### config.mk
export PLATFORM = ihp-sg13g2
export DESIGN_NAME = sequence_player_flat
export DESIGN_NICKNAME = d
export VERILOG_FILES = /design/src/rtl/sequence_player_if.sv /design/src/rtl/sequence_player.sv /design/src/flat_wrapper.sv
export SDC_FILE = /design/constraint.sdc
export NUM_CORES = 1
export LEC_CHECK = 0
export ABC_AREA = 1
export BUFFER_PORTS_ARGS = -buffer_cell sg13g2_buf_2
export CORE_UTILIZATION = 40
export CTS_BUF_LIST = sg13g2_buf_4 sg13g2_buf_8
export CTS_CLUSTER_DIAMETER = 150
export DETAILED_ROUTE_END_ITERATION = 10
export PLACE_DENSITY_LB_ADDON = 0.2
export SYNTH_ARGS = -nofsm -noshare
export SYNTH_HDL_FRONTEND = slang
export SYNTH_SLANG_ARGS = --single-unit
### constraint.sdc
create_clock -name clk_i -period 4.2 [get_ports clk_i]
set_input_delay 0.21 -clock clk_i [delete_from_list [all_inputs] [get_ports clk_i]]
set_output_delay 0.21 -clock clk_i [all_outputs]
set_load 0.005 [all_outputs]
### src/rtl/sequence_player_if.sv
// Bundles the pattern-loading, playback-status and peripheral-command signals of sequence_player.
`default_nettype none

interface sequence_player_if #(
    parameter int DEPTH = 16
);
    localparam int CW = $clog2(DEPTH) + 1;

    logic          push;
    logic [1:0]    push_color;
    logic          start;
    logic          clear;
    logic          busy;
    logic          done;
    logic [CW-1:0] count;
    logic          overflow;
    logic          led_strobe;
    logic [1:0]    led_color;
    logic          led_on;
    logic          audio_strobe;
    logic [1:0]    audio_color;
    logic          audio_on;

    modport master (
        output push, push_color, start, clear,
        input  busy, done, count, overflow,
        input  led_strobe, led_color, led_on,
        input  audio_strobe, audio_color, audio_on
    );

    modport slave (
        input  push, push_color, start, clear,
        output busy, done, count, overflow,
        output led_strobe, led_color, led_on,
        output audio_strobe, audio_color, audio_on
    );
endinterface

`default_nettype wire

### src/rtl/sequence_player.sv
// ============================================================================
// sequence_player: stores a colour pattern and plays it back as timed on/off
// write commands to an LED flasher (and tone generator with SEQUENCE_PLAYER_AUDIO_EN).
// Revision: 1.0
// ============================================================================
`default_nettype none

module sequence_player #(
    parameter int DEPTH      = 16,
    parameter int ON_CYCLES  = 25000000,
    parameter int OFF_CYCLES = 12500000
) (
    input  wire logic        clk_i,
    input  wire logic        rst_i,
    sequence_player_if.slave bus_if
);
    localparam int IW   = $clog2(DEPTH);
    localparam int CW   = IW + 1;
    localparam int MAXC = (ON_CYCLES > OFF_CYCLES) ? ON_CYCLES : OFF_CYCLES;
    localparam int TW   = $clog2(MAXC) + 1;

    localparam logic [TW-1:0] ON_LOAD  = TW'(ON_CYCLES - 1);
    localparam logic [TW-1:0] OFF_LOAD = TW'(OFF_CYCLES - 1);
    localparam logic [CW-1:0] FULL     = CW'(DEPTH);

    typedef enum logic [1:0] {
        S_IDLE = 2'd0,
        S_ON   = 2'd1,
        S_GAP  = 2'd2
    } state_t;

    state_t          state_q, state_d;
    logic [TW-1:0]   timer_q, timer_d;
    logic [IW-1:0]   index_q, index_d;
    logic [CW-1:0]   count_q, count_d;
    logic            busy_q, busy_d;
    logic            done_q, done_d;
    logic            overflow_q, overflow_d;
    logic            strobe_q, strobe_d;
    logic [1:0]      color_q, color_d;
    logic            on_q, on_d;
    logic            wr_en;
    logic [1:0]      mem_q [DEPTH];

    logic [IW-1:0]   next_index;
    logic            more_entries;
    logic [1:0]      cur_color;

    assign next_index   = index_q + IW'(1);
    assign more_entries = ({1'b0, index_q} + CW'(1)) < count_q;
    assign cur_color    = mem_q[index_q];

    always_comb begin
        state_d    = state_q;
        timer_d    = timer_q;
        index_d    = index_q;
        count_d    = count_q;
        busy_d     = busy_q;
        done_d     = 1'b0;
        overflow_d = overflow_q;
        strobe_d   = 1'b0;
        color_d    = color_q;
        on_d       = on_q;
        wr_en      = 1'b0;

        if (bus_if.clear) begin
            state_d    = S_IDLE;
            index_d    = '0;
            count_d    = '0;
            busy_d     = 1'b0;
            overflow_d = 1'b0;
            // Aborting while lit must switch the peripherals off.
            if (state_q == S_ON) begin
                strobe_d = 1'b1;
                on_d     = 1'b0;
                color_d  = cur_color;
            end
        end else begin
            case (state_q)
                S_IDLE: begin
                    if (bus_if.start) begin
                        if (count_q != '0) begin
                            state_d  = S_ON;
                            index_d  = '0;
                            timer_d  = ON_LOAD;
                            busy_d   = 1'b1;
                            strobe_d = 1'b1;
                            on_d     = 1'b1;
                            color_d  = mem_q[0];
                        end else begin
                            done_d = 1'b1;
                        end
                    end else if (bus_if.push) begin
                        if (count_q == FULL) begin
                            overflow_d = 1'b1;
                        end else begin
                            wr_en   = 1'b1;
                            count_d = count_q + CW'(1);
                        end
                    end
                end
                S_ON: begin
                    if (timer_q == '0) begin
                        state_d  = S_GAP;
                        timer_d  = OFF_LOAD;
                        strobe_d = 1'b1;
                        on_d     = 1'b0;
                        color_d  = cur_color;
                    end else begin
                        timer_d = timer_q - TW'(1);
                    end
                end
                S_GAP: begin
                    if (timer_q != '0) begin
                        timer_d = timer_q - TW'(1);
                    end else if (more_entries) begin
                        state_d  = S_ON;
                        index_d  = next_index;
                        timer_d  = ON_LOAD;
                        strobe_d = 1'b1;
                        on_d     = 1'b1;
                        color_d  = mem_q[next_index];
                    end else begin
                        state_d = S_IDLE;
                        busy_d  = 1'b0;
                        done_d  = 1'b1;
                    end
                end
                default: begin
                    state_d = S_IDLE;
                    busy_d  = 1'b0;
                end
            endcase
        end
    end

    always_ff @(posedge clk_i or posedge rst_i) begin
        if (rst_i) begin
            state_q    <= S_IDLE;
            timer_q    <= '0;
            index_q    <= '0;
            count_q    <= '0;
            busy_q     <= 1'b0;
            done_q     <= 1'b0;
            overflow_q <= 1'b0;
            strobe_q   <= 1'b0;
            color_q    <= 2'b00;
            on_q       <= 1'b0;
        end else begin
            state_q    <= state_d;
            timer_q    <= timer_d;
            index_q    <= index_d;
            count_q    <= count_d;
            busy_q     <= busy_d;
            done_q     <= done_d;
            overflow_q <= overflow_d;
            strobe_q   <= strobe_d;
            color_q    <= color_d;
            on_q       <= on_d;
        end
    end

    // Pattern storage is deliberately not reset; count gates every read.
    always_ff @(posedge clk_i) begin
        if (wr_en) begin
            mem_q[count_q[IW-1:0]] <= bus_if.push_color;
        end
    end

    assign bus_if.busy       = busy_q;
    assign bus_if.done       = done_q;
    assign bus_if.count      = count_q;
    assign bus_if.overflow   = overflow_q;
    assign bus_if.led_strobe = strobe_q;
    assign bus_if.led_color  = color_q;
    assign bus_if.led_on     = on_q;

`ifdef SEQUENCE_PLAYER_AUDIO_EN
    assign bus_if.audio_strobe = strobe_q;
    assign bus_if.audio_color  = color_q;
    assign bus_if.audio_on     = on_q;
`else
    assign bus_if.audio_strobe = 1'b0;
    assign bus_if.audio_color  = 2'b00;
    assign bus_if.audio_on     = 1'b0;
`endif

endmodule

`default_nettype wire

### src/flat_wrapper.sv
// flat-port wrapper written by rule: the top's interface ports become plain ports
module sequence_player_flat 
#(
    parameter int DEPTH      = 16,
    parameter int ON_CYCLES  = 25000000,
    parameter int OFF_CYCLES = 12500000
)
  (clk_i, rst_i, bus_if_push, bus_if_push_color, bus_if_start, bus_if_clear, bus_if_busy, bus_if_done, bus_if_count, bus_if_overflow, bus_if_led_strobe, bus_if_led_color, bus_if_led_on, bus_if_audio_strobe, bus_if_audio_color, bus_if_audio_on);
  sequence_player_if #(.DEPTH(DEPTH)) bus_if_i ();
  input  wire logic clk_i;
  input  wire logic rst_i;
  input wire logic [$bits(bus_if_i.push)-1:0] bus_if_push;
  input wire logic [$bits(bus_if_i.push_color)-1:0] bus_if_push_color;
  input wire logic [$bits(bus_if_i.start)-1:0] bus_if_start;
  input wire logic [$bits(bus_if_i.clear)-1:0] bus_if_clear;
  output wire logic [$bits(bus_if_i.busy)-1:0] bus_if_busy;
  output wire logic [$bits(bus_if_i.done)-1:0] bus_if_done;
  output wire logic [$bits(bus_if_i.count)-1:0] bus_if_count;
  output wire logic [$bits(bus_if_i.overflow)-1:0] bus_if_overflow;
  output wire logic [$bits(bus_if_i.led_strobe)-1:0] bus_if_led_strobe;
  output wire logic [$bits(bus_if_i.led_color)-1:0] bus_if_led_color;
  output wire logic [$bits(bus_if_i.led_on)-1:0] bus_if_led_on;
  output wire logic [$bits(bus_if_i.audio_strobe)-1:0] bus_if_audio_strobe;
  output wire logic [$bits(bus_if_i.audio_color)-1:0] bus_if_audio_color;
  output wire logic [$bits(bus_if_i.audio_on)-1:0] bus_if_audio_on;
  assign bus_if_i.push = bus_if_push;
  assign bus_if_i.push_color = bus_if_push_color;
  assign bus_if_i.start = bus_if_start;
  assign bus_if_i.clear = bus_if_clear;
  assign bus_if_busy = bus_if_i.busy;
  assign bus_if_done = bus_if_i.done;
  assign bus_if_count = bus_if_i.count;
  assign bus_if_overflow = bus_if_i.overflow;
  assign bus_if_led_strobe = bus_if_i.led_strobe;
  assign bus_if_led_color = bus_if_i.led_color;
  assign bus_if_led_on = bus_if_i.led_on;
  assign bus_if_audio_strobe = bus_if_i.audio_strobe;
  assign bus_if_audio_color = bus_if_i.audio_color;
  assign bus_if_audio_on = bus_if_i.audio_on;
  sequence_player #(.DEPTH(DEPTH), .ON_CYCLES(ON_CYCLES), .OFF_CYCLES(OFF_CYCLES)) u_core (.clk_i(clk_i), .rst_i(rst_i), .bus_if(bus_if_i));
endmodule
==> impl_metrics.tcl, run 1 <==
set metrics [dict create \
    status "finished with violations" \
    coreArea_um2 18700 \
    drc 0 \
    grt_pass1_vias 3752 \
    tightestPinTransition_ns 0.464 \
    fmax_ghz 0.465 \
    cts_tree "done" \
    slew_viol_final 0 \
    final_layout_size_suffix_gt1_frac 0.0697 \
    peakVddDrop_v 0.00580 \
    leakage_uw 0.671 \
    final_area_um2 8490 \
    max-slew-margin-rel 0.815 \
    crit_required_ns 4.42 \
    nets 636 \
    gp_congestion 0.455 \
    io_buffers 18 \
    ys_seq_area_frac 0.487 \
    tap_cells 0 \
    crit_arrival_ns 2.37 \
    critPathKind "register to register" \
    drtIter0Drc 247 \
    syn_inst 555 \
    synth_cell_type_count 28 \
    path_max_fanout 8 \
    crit_chain "nor2_2, nand4_1, nor3_2, nand4_1, nor3_2, nand3_1, nor2_1, nor2b_1, buf_1, buf_1, nor2_1, a21oi_1" \
    dr.pass1.iters 4 \
    die_area_um2 30000 \
    rows 36 \
    cp-start-kind "register" \
    routed_wl_mm 14.2 \
    final_cells 631 \
    drv_cap 0 \
    period_minus_slack_ns 2.15 \
    hp-class "primary input to register" \
    antenna_cells 0 \
    grt.total_usage 0.0657 \
    clk_pin_slew_ns 0.03 \
    setup_viol 0 \
    period_share 0.512 \
    rsz0062_at_grt "no" \
    clock-sinks 76 \
    die_w_um 173 \
    clk_latency_ns 0.34 \
    finalClockSkew_ns 0.0113 \
    die_h_um 173 \
    grt_first_pass_wirelength_mm 23.0 \
    violations "fanout limit" \
    final_cell_mix "nand2_1 (125), dfrbpq_1 (76), o21ai_1 (74)" \
    cts.path.max_buffers 2 \
    crit_path_max_incr_delay_ns 0.30 \
    wl_per_cell_um 22.5 \
    syn_area_per_cell_um2 13.8 \
    start_util 0.408 \
    drv_fanout 1 \
    htreeDepth 4 \
    final_hold_viol_count 0 \
    area_growth_pct 11.0 \
    postPlaceCellArea_um2 8060 \
    vias 3843 \
    p_per_area_nw_per_um2 232 \
    antenna_found_initial 0 \
    placed_cells 609 \
    fin_setup_tns_ns 0 \
    ios 23 \
    ys_warn_count 1 \
    grt-ovfl-total 0 \
    yosys_register_bits 76 \
    ys.flop_type "dfrbpq_1" \
    cts_made_buffers 17 \
    ant_nets 0 \
    netlist_area_um2 7650 \
    layout_commonest_cell "nand2_1" \
    slowest_stage "nand4_1" \
    dp_hpwl_mm 11.0 \
    grt_max_degree 17 \
    cts_root_buf "buf_4" \
    endpoint_kind "register" \
    vias_per_cell 6.09 \
]
final timing paths:
kind / startpoint / end / slack [ns] / cells after the start
worst min-delay path: bus_if_start / u_core.bus_if.done$_DFF_PP0_ / 0.07 / 3
worst min register to register: u_core.bus_if.overflow$_DFFE_PP0P_ / u_core.bus_if.overflow$_DFFE_PP0P_ / 0.29 / 2
max in group asynchronous: rst_i / u_core.bus_if.led_strobe$_DFF_PP0_ / 3.03 / 6
worst max register to register: u_core.timer_q[0]$_DFFE_PP0P_ / u_core.timer_q[0]$_DFFE_PP0P_ / 2.05 / 12
worst max-delay path: u_core.timer_q[0]$_DFFE_PP0P_ / u_core.timer_q[0]$_DFFE_PP0P_ / 2.05 / 12
min in group asynchronous: rst_i / u_core.timer_q[23]$_DFFE_PP0P_ / 0.33 / 3
state kept, by name, indices dropped and copies added (netlist names):
signal / cells
u_core.bus_if.count: 5
u_core.state_q: 2
u_core.mem_q: 32
u_core.bus_if.done: 1
u_core.bus_if.led_color: 2
u_core.bus_if.led_on: 1
u_core.bus_if.busy: 1
u_core.timer_q: 26
u_core.bus_if.led_strobe: 1
u_core.index_q: 4
u_core.bus_if.overflow: 1
what timing repair did:
item,CTS,global route
setup buffers,0,0
resized for setup,0,0
hold endpoints to repair,0,1
hold buffers,0,1
area by class of cell:
class / count / area (um^2)
multi-input combinational: 394 / 3400
timing repair buffer: 45 / 368
clock inverter: 4 / 21.8
sequential: 76 / 3720
inverter: 59 / 321
tie: 36 / 261
fill: 1157 / 10300
clock buffer: 17 / 392
per-stage QoR:
step	util	power (uW)	hold WS (ns)	worst slack, ns
global placement	0.430	1490	0.275	2.11
finish	0.453	1970	0.0723	2.05
CTS	0.452	1990	0.00451	2.04
detailed placement	0.430	1500	0.276	2.06
global route	0.453	2070	0.0599	1.74
floorplan	-	1400	0.266	2.56
worst max-delay path, delay by kind of cell (launching register included):
kind	cells	cell delay, ns
DFF	1	0.22
AOI/OAI and AO/OA	1	0.04
buffers and inverters	2	0.33
and+or+nand+nor	9	1.45
cell usage after synthesis, types with 2 or more instances:
cell type    n  area share
a21o_1       2      0.0033
nand2b_1     7      0.0083
nor2_2       3      0.0043
nand4_1     12       0.017
xnor2_1      6       0.011
nor3_1       4      0.0047
inv_1       59       0.042
and2_1       3      0.0036
buf_1       18       0.017
buf_2        5      0.0059
nor2b_1      3      0.0036
nor3_2       2      0.0043
a22oi_1     24       0.034
nand3_1     43       0.051
nand2_2      4      0.0057
nand2_1    125        0.12
nor4_1       2      0.0028
a21oi_1     25       0.030
dfrbpq_1    76        0.49
o21ai_1     74       0.088
nor2_1      51       0.048
power breakdown:
part           switching, uW  internal, uW
logic                    192           114
clock network            197           290
registers               58.6          1120
total                    448          1520
cell families (layout without fill, tap and decap cells):
group | after synthesis | in the layout | synth area share
compound gates | 125 | 125 | 0.155
xor+xnor | 7 | 7 | 0.0133
buf+inv | 83 | 125 | 0.0669
flops | 76 | 76 | 0.487
other cells | 2 | 36 | 0.00190
simple gates | 262 | 262 | 0.277
per-layer routing:
metal,vias to the layer above,track usage,wire length (um)
Metal5,-,0,0
Metal2,1710,0.178,7920
Metal3,114,0.0936,5630
Metal4,0,0.00120,624
Metal1,2019,-,-
(Power assumes the default switching activity.)
==> run 2: changes to the inputs <==
--- a/config.mk
+++ b/config.mk
@@ -5,7 +5,7 @@
 export SDC_FILE = /design/constraint.sdc
 export NUM_CORES = 1
 export LEC_CHECK = 0
-export ABC_AREA = 1
+export ABC_AREA = 0
 export BUFFER_PORTS_ARGS = -buffer_cell sg13g2_buf_2
 export CORE_UTILIZATION = 40
 export CTS_BUF_LIST = sg13g2_buf_4 sg13g2_buf_8
==> constraint.sdc (replaced) <==
create_clock -name clk_i -period 2 [get_ports clk_i]
set_input_delay 0.1 -clock clk_i [delete_from_list [all_inputs] [get_ports clk_i]]
set_output_delay 0.1 -clock clk_i [all_outputs]
set_load 0.005 [all_outputs]
==> run 2 against run 1 <==
- the run still ends with fanout limit unresolved
- routed wire length grew 13%
- hold slack gained 0.014 ns
- sequential cell count is the same
- setup slack lost 1.9 ns
- maximum frequency grew 18%
- clock skew shrank 0.0053 ns
- clock-buffer cell count is the same
- sequential power grew 88%
- die area grew 7.9%
- critical endpoint is now u_core.timer_q[21]$_DFFE_PP0P_
==> impl_metrics.tcl, run 2 <==
set metrics [dict create \
    worstHoldPathCells 2 \
    status "finished with violations" \
    syn_inst 509 \
    io_buffers 18 \
    antenna_cells 0 \
    coreArea_um2 20800 \
    drv_fanout 1 \
    crit_required_ns 2.10 \
    area_growth_pct 9.18 \
    r2r_slack_ns 0.17 \
    final_layout_size_suffix_gt1_frac 0.0736 \
    dp_hpwl_mm 12.7 \
    cts.path.max_buffers 2 \
    cts_made_buffers 17 \
    finalClockSkew_ns 0.00595 \
    gp_congestion 0.461 \
    max-slew-margin-rel 0.861 \
    synth_cell_type_count 36 \
    path_max_fanout 8 \
    routed_wl_mm 16.0 \
    ant_nets 0 \
    grt.total_usage 0.0682 \
    cts_root_buf "buf_8" \
    syn_area_per_cell_um2 16.5 \
    yosys_register_bits 76 \
    clock-sinks 76 \
    cts_tree "done" \
    period_share 0.915 \
    layout_commonest_cell "dfrbpq_1" \
    postPlaceCellArea_um2 8770 \
    final_cell_mix "dfrbpq_1 (76), mux2_1 (50), buf_1 (45)" \
    vias_per_cell 6.61 \
    worstHoldStart "bus_if_push_color[0]" \
    cp-start-kind "register" \
    wl_per_cell_um 27.4 \
    grt_pass1_vias 3971 \
    die_w_um 180 \
    start_util 0.406 \
    final_hold_viol_count 0 \
    hp-class "primary input to register" \
    setup_viol 0 \
    vias 3858 \
    cts_resized 0 \
    fill_cells 1284 \
    period_minus_slack_ns 1.83 \
    netlist_area_um2 8420 \
    grt_max_degree 17 \
    rsz0062_at_grt "no" \
    grt-ovfl-total 0 \
    drc 0 \
    whs_endpoint "u_core.mem_q[2][0]$_DFFE_PP_" \
    ys_seq_area_frac 0.442 \
    clk_pin_slew_ns 0.03 \
    leakage_uw 0.758 \
    seq_area_um2 3720 \
    synth_top_cell_by_area "dfrbpq_1" \
    dr.pass1.iters 4 \
    fin_setup_tns_ns 0 \
    violations "fanout limit" \
    worst_r2r_path_depth 8 \
    tightestPinTransition_ns 0.348 \
    r2r-end "u_core.timer_q[21]$_DFFE_PP0P_" \
    p_per_area_nw_per_um2 388 \
    finalPower_uw 3570 \
    ys_warn_count 1 \
    crit_arrival_ns 1.93 \
    route.metal3.wl_mm 6.87 \
    top_layer "Metal5" \
    multi_input_area_um2 4140 \
    critPathKind "register to register" \
    fmax_ghz 0.547 \
    endpoint_kind "register" \
    metal2Wirelength_mm 8.57 \
    synth.most_common_cell "dfrbpq_1" \
    tap_cells 0 \
    peakVddDrop_v 0.0157 \
    die_h_um 180 \
    htreeDepth 4 \
    ys_top_cells_by_area "dfrbpq_1 (44%), mux2_1 (11%), mux4_1 (4.1%), a21oi_1 (3.9%), o21ai_1 (3.9%)" \
    die_area_um2 32400 \
    ios 23 \
    netlist_top_cells_count "dfrbpq_1 (76), mux2_1 (50), nand2_1 (40), nor2_1 (39)" \
    clk_latency_ns 0.23 \
    ys.flop_type "dfrbpq_1" \
    final_area_um2 9190 \
    reg2reg_from "u_core.timer_q[3]$_DFFE_PP0P_" \
    synth_top_area_frac 0.442 \
    cts_setup_buffers 0 \
    antenna_found_initial 0 \
    rows 38 \
    drtIter0Drc 254 \
    wl_metal4_um 559 \
    drv_cap 0 \
    slew_viol_final 0 \
    nets 589 \
    grt_first_pass_wirelength_mm 25.5 \
    ctsHoldBuffers 0 \
    largest_register_ffs 32 \
]
run 2: changes by cell type after synthesis, moves of 9 or more:
cell | previous run | this run
nor2_1 | 51 | 39
a21o_1 | 2 | 19
inv_1 | 59 | 29
mux2_1 | 0 | 50
nand2_1 | 125 | 40
nor3_1 | 4 | 16
mux4_1 | 0 | 9
a21oi_1 | 25 | 36
o21ai_1 | 74 | 36
nand3_1 | 43 | 16
buf_1 | 18 | 27
run 2: area by class of cell:
type,count,area share
multi-input cells,359,0.450
inverters,29,0.0172
tie cells,36,0.0284
flip-flops and latches,76,0.405
clock buffers,17,0.0436
clock inverters,4,0.00237
repair buffers,63,0.0533
run 2: layer usage:
metal / vias to the layer above / global-route usage
Metal1: 1958 / -
Metal5: - / 0
Metal2: 1784 / 0.176
Metal4: 2 / 0.00206
Metal3: 114 / 0.103
run 2: kinds of logic after synthesis:
| logic type | share of synthesized area |
|---|---|
| other | 0.00172 |
| XOR/XNOR | 0.0121 |
| flip-flops | 0.442 |
| AO/OA/AOI/OAI | 0.141 |
| multiplexers | 0.149 |
| AND/OR/NAND/NOR | 0.190 |
| buffers and inverters | 0.0647 |
run 2: stage by stage:
stage	setup WS (ns)	utilization	cells	hold slack (ns)
6_report	0.171	0.443	584	0.0865
5_1_grt	0.0739	0.443	584	0.0522
4_1_cts	0.192	0.443	584	0.0668
3_5_place_dp	0.197	0.423	563	0.271
3_3_place_gp	0.208	0.423	563	0.260
2_1_floorplan	0.450	-	543	0.246
run 2: worst max path at each step:
| stage | start | to | slack (ns) | cells after the start |
|---|---|---|---|---|
| global route | u_core.timer_q[3]$_DFFE_PP0P_ | u_core.timer_q[14]$_DFFE_PP0P_ | 0.07 | 8 |
| detailed placement | u_core.timer_q[3]$_DFFE_PP0P_ | u_core.timer_q[21]$_DFFE_PP0P_ | 0.20 | 8 |
| CTS | u_core.timer_q[3]$_DFFE_PP0P_ | u_core.timer_q[21]$_DFFE_PP0P_ | 0.19 | 8 |
| finish | u_core.timer_q[3]$_DFFE_PP0P_ | u_core.timer_q[21]$_DFFE_PP0P_ | 0.17 | 8 |
| floorplan | u_core.timer_q[3]$_DFFE_PP0P_ | u_core.timer_q[2]$_DFFE_PP0P_ | 0.45 | 9 |
| global placement | u_core.timer_q[3]$_DFFE_PP0P_ | u_core.timer_q[16]$_DFFE_PP0P_ | 0.21 | 8 |
run 2: power breakdown:
part           internal [uW]  switching [uW]  total, uW
sequential              2160            66.8       2220
clock                    624             417       1040
combinational            143             161        304
run 2: worst max-delay path, stage by stage, from the launching register on:
cell	delay (ns)
dfrbpq_1	0.22
nor4_2	0.22
and4_2	0.25
nand3_1	0.16
or4_1	0.31
a21o_1	0.19
buf_1	0.18
a21oi_1	0.12
a21oi_1	0.05
==> run 3: changes to the inputs <==
--- a/config.mk
+++ b/config.mk
@@ -6,11 +6,12 @@
 export NUM_CORES = 1
 export LEC_CHECK = 0
 export ABC_AREA = 0
-export BUFFER_PORTS_ARGS = -buffer_cell sg13g2_buf_2
+export BUFFER_PORTS_ARGS = -buffer_cell sg13g2_buf_1
 export CORE_UTILIZATION = 40
 export CTS_BUF_LIST = sg13g2_buf_4 sg13g2_buf_8
 export CTS_CLUSTER_DIAMETER = 150
 export DETAILED_ROUTE_END_ITERATION = 10
+export MAX_ROUTING_LAYER = Metal4
 export PLACE_DENSITY_LB_ADDON = 0.2
 export SYNTH_ARGS = -nofsm -noshare
 export SYNTH_HDL_FRONTEND = slang
==> run 3 against run 2 <==
- the flow still finishes with violations (fanout limit)
- design area fell by 0.28%
- sequential cell count did not move
- total power fell by 0.29%
- sequential power barely moved
- routed wire length rose by 1.4%
- sequential share of layout area rose by 0.11 points
- clock power barely moved
- clock-buffer cell count did not move
- critical path type unchanged
- largest power group unchanged
==> impl_metrics.tcl, run 3 (synthesized netlist as in run 2, its figures left out) <==
set metrics [dict create \
    hp-class "primary input to register" \
    power_frac_clock 0.292 \
    final_area_um2 9170 \
    layout_commonest_cell "dfrbpq_1" \
    r2r_slack_ns 0.20 \
    cp-start-kind "register" \
    rows 38 \
    max-slew-margin-rel 0.857 \
    grt_pass1_vias 4002 \
    worst_r2r_path_depth 8 \
    power.share.sequential 0.624 \
    wl_metal4_um 502 \
    gp_congestion 0.572 \
    clk_latency_ns 0.23 \
    nets 590 \
    antenna_cells 0 \
    worstHoldPathCells 2 \
    worstHoldStart "bus_if_push_color[1]" \
    multi_input_area_um2 4140 \
    final_cell_mix "dfrbpq_1 (76), buf_1 (64), mux2_1 (50)" \
    setup_ws_ns 0.200 \
    p_per_area_nw_per_um2 388 \
    netSwitchingFraction 0.181 \
    crit_arrival_ns 1.91 \
    grt.total_usage 0.0971 \
    cts_setup_buffers 0 \
    io_buffers 18 \
    drv_fanout 1 \
    htreeDepth 4 \
    coreArea_um2 20800 \
    r2r-end "u_core.timer_q[7]$_DFFE_PP0P_" \
    vias 3895 \
    period_share 0.900 \
    drc 0 \
    cts_tree "done" \
    violations "fanout limit" \
    ctsHoldBuffers 0 \
    cts_root_buf "buf_8" \
    die_area_um2 32400 \
    dr.pass1.iters 4 \
    cts_resized 0 \
    clk_pin_slew_ns 0.03 \
    die_h_um 180 \
    dp_hpwl_mm 12.7 \
    final_cells 585 \
    fin_setup_tns_ns 0 \
    p_sw_uw 643 \
    fin_util 0.442 \
    placed_cells 564 \
    setup_viol 0 \
    clock-sinks 76 \
    routed_wl_mm 16.2 \
    period_minus_slack_ns 1.80 \
    internal-power_uw 2920 \
    start_util 0.406 \
    seq_area_um2 3720 \
    pwr-share-comb 0.084 \
    ios 23 \
    tap_cells 0 \
    ant_nets 0 \
    path_max_fanout 8 \
    cts_made_buffers 17 \
    peakVddDrop_v 0.00334 \
    grt-ovfl-total 0 \
    largest_register_ffs 32 \
    critPathKind "register to register" \
    area_growth_pct 8.88 \
    rsz0062_at_grt "no" \
    top_layer "Metal4" \
    drv_cap 0 \
    grt_max_degree 17 \
    route.metal3.wl_mm 6.92 \
    leakage_uw 0.765 \
    endpoint_kind "register" \
    finalClockSkew_ns 0.00376 \
    crit_required_ns 2.11 \
    reg2reg_from "u_core.timer_q[3]$_DFFE_PP0P_" \
    slew_viol_final 0 \
    fill_cells 1244 \
    grt_first_pass_wirelength_mm 26.2 \
    cts.path.max_buffers 2 \
    wl_per_cell_um 27.8 \
    metal2Wirelength_mm 8.81 \
    drtIter0Drc 223 \
    tightestPinTransition_ns 0.359 \
    antenna_found_initial 0 \
    final_hold_viol_count 0 \
    status "finished with violations" \
    vias_per_cell 6.66 \
    fmax_ghz 0.556 \
    die_w_um 180 \
    whs_endpoint "u_core.mem_q[15][1]$_DFFE_PP_" \
    final_layout_size_suffix_gt1_frac 0.0427 \
    postPlaceCellArea_um2 8740 \
    dpl_worst_slack_ns 0.193 \
]
-- run 3: cell types whose count changed in the layout (fill, tap and decap cells not counted), sizes merged --
cell  before  now
buf       80   81
-- run 3: worst max-delay path by stage --
| stage | cells past startpoint | from | endpoint | slack, ns |
|---|---|---|---|---|
| after CTS | 8 | u_core.timer_q[3]$_DFFE_PP0P_ | u_core.timer_q[7]$_DFFE_PP0P_ | 0.18 |
| after global placement | 8 | u_core.timer_q[3]$_DFFE_PP0P_ | u_core.timer_q[16]$_DFFE_PP0P_ | 0.18 |
| after global routing | 8 | u_core.timer_q[3]$_DFFE_PP0P_ | u_core.timer_q[7]$_DFFE_PP0P_ | 0.04 |
| after floorplan | 9 | u_core.timer_q[3]$_DFFE_PP0P_ | u_core.timer_q[2]$_DFFE_PP0P_ | 0.45 |
| final | 8 | u_core.timer_q[3]$_DFFE_PP0P_ | u_core.timer_q[7]$_DFFE_PP0P_ | 0.20 |
| after detailed placement | 8 | u_core.timer_q[3]$_DFFE_PP0P_ | u_core.timer_q[7]$_DFFE_PP0P_ | 0.19 |
-- run 3: power by group through the flow --
stage | clock network [uW] | registers, uW | logic (uW)
4_1_cts | 1060 | 2230 | 303
3_5_place_dp | 0 | 2240 | 301
2_1_floorplan | 0 | 2220 | 220
6_report | 1040 | 2220 | 300
5_1_grt | 1130 | 2240 | 340
3_3_place_gp | 0 | 2250 | 293
-- run 3: final cells by class --
type / instances / share of cell area
Tie cell: 36 / 0.0285
Clock buffer: 17 / 0.0437
Clock inverter: 4 / 0.00238
Timing Repair Buffer: 64 / 0.0507
Sequential cell: 76 / 0.406
Inverter: 29 / 0.0172
Multi-Input combinational cell: 359 / 0.451
-- run 3: critical path, stage by stage (launching register included) --
cell and delay (ns):
dfrbpq_1 0.21, nor4_2 0.22, and4_2 0.26, nand3_1 0.14, or4_1 0.30, a21o_1 0.19
buf_1 0.18, o21ai_1 0.07, mux2_1 0.11
-- run 3: per-stage QoR --
stage	hold WS (ns)	total power (uW)
2_1_floorplan	0.246	2440
3_3_place_gp	0.258	2540
3_5_place_dp	0.271	2550
4_1_cts	0.0646	3590
5_1_grt	0.0637	3700
6_report	0.0730	3560
-- run 3: per-layer routing --
layer | GRT usage | vias up
Metal4 | 0 | 0
Metal5 | - | -
Metal3 | 0.105 | 114
Metal2 | 0.183 | 1818
Metal1 | - | 1963
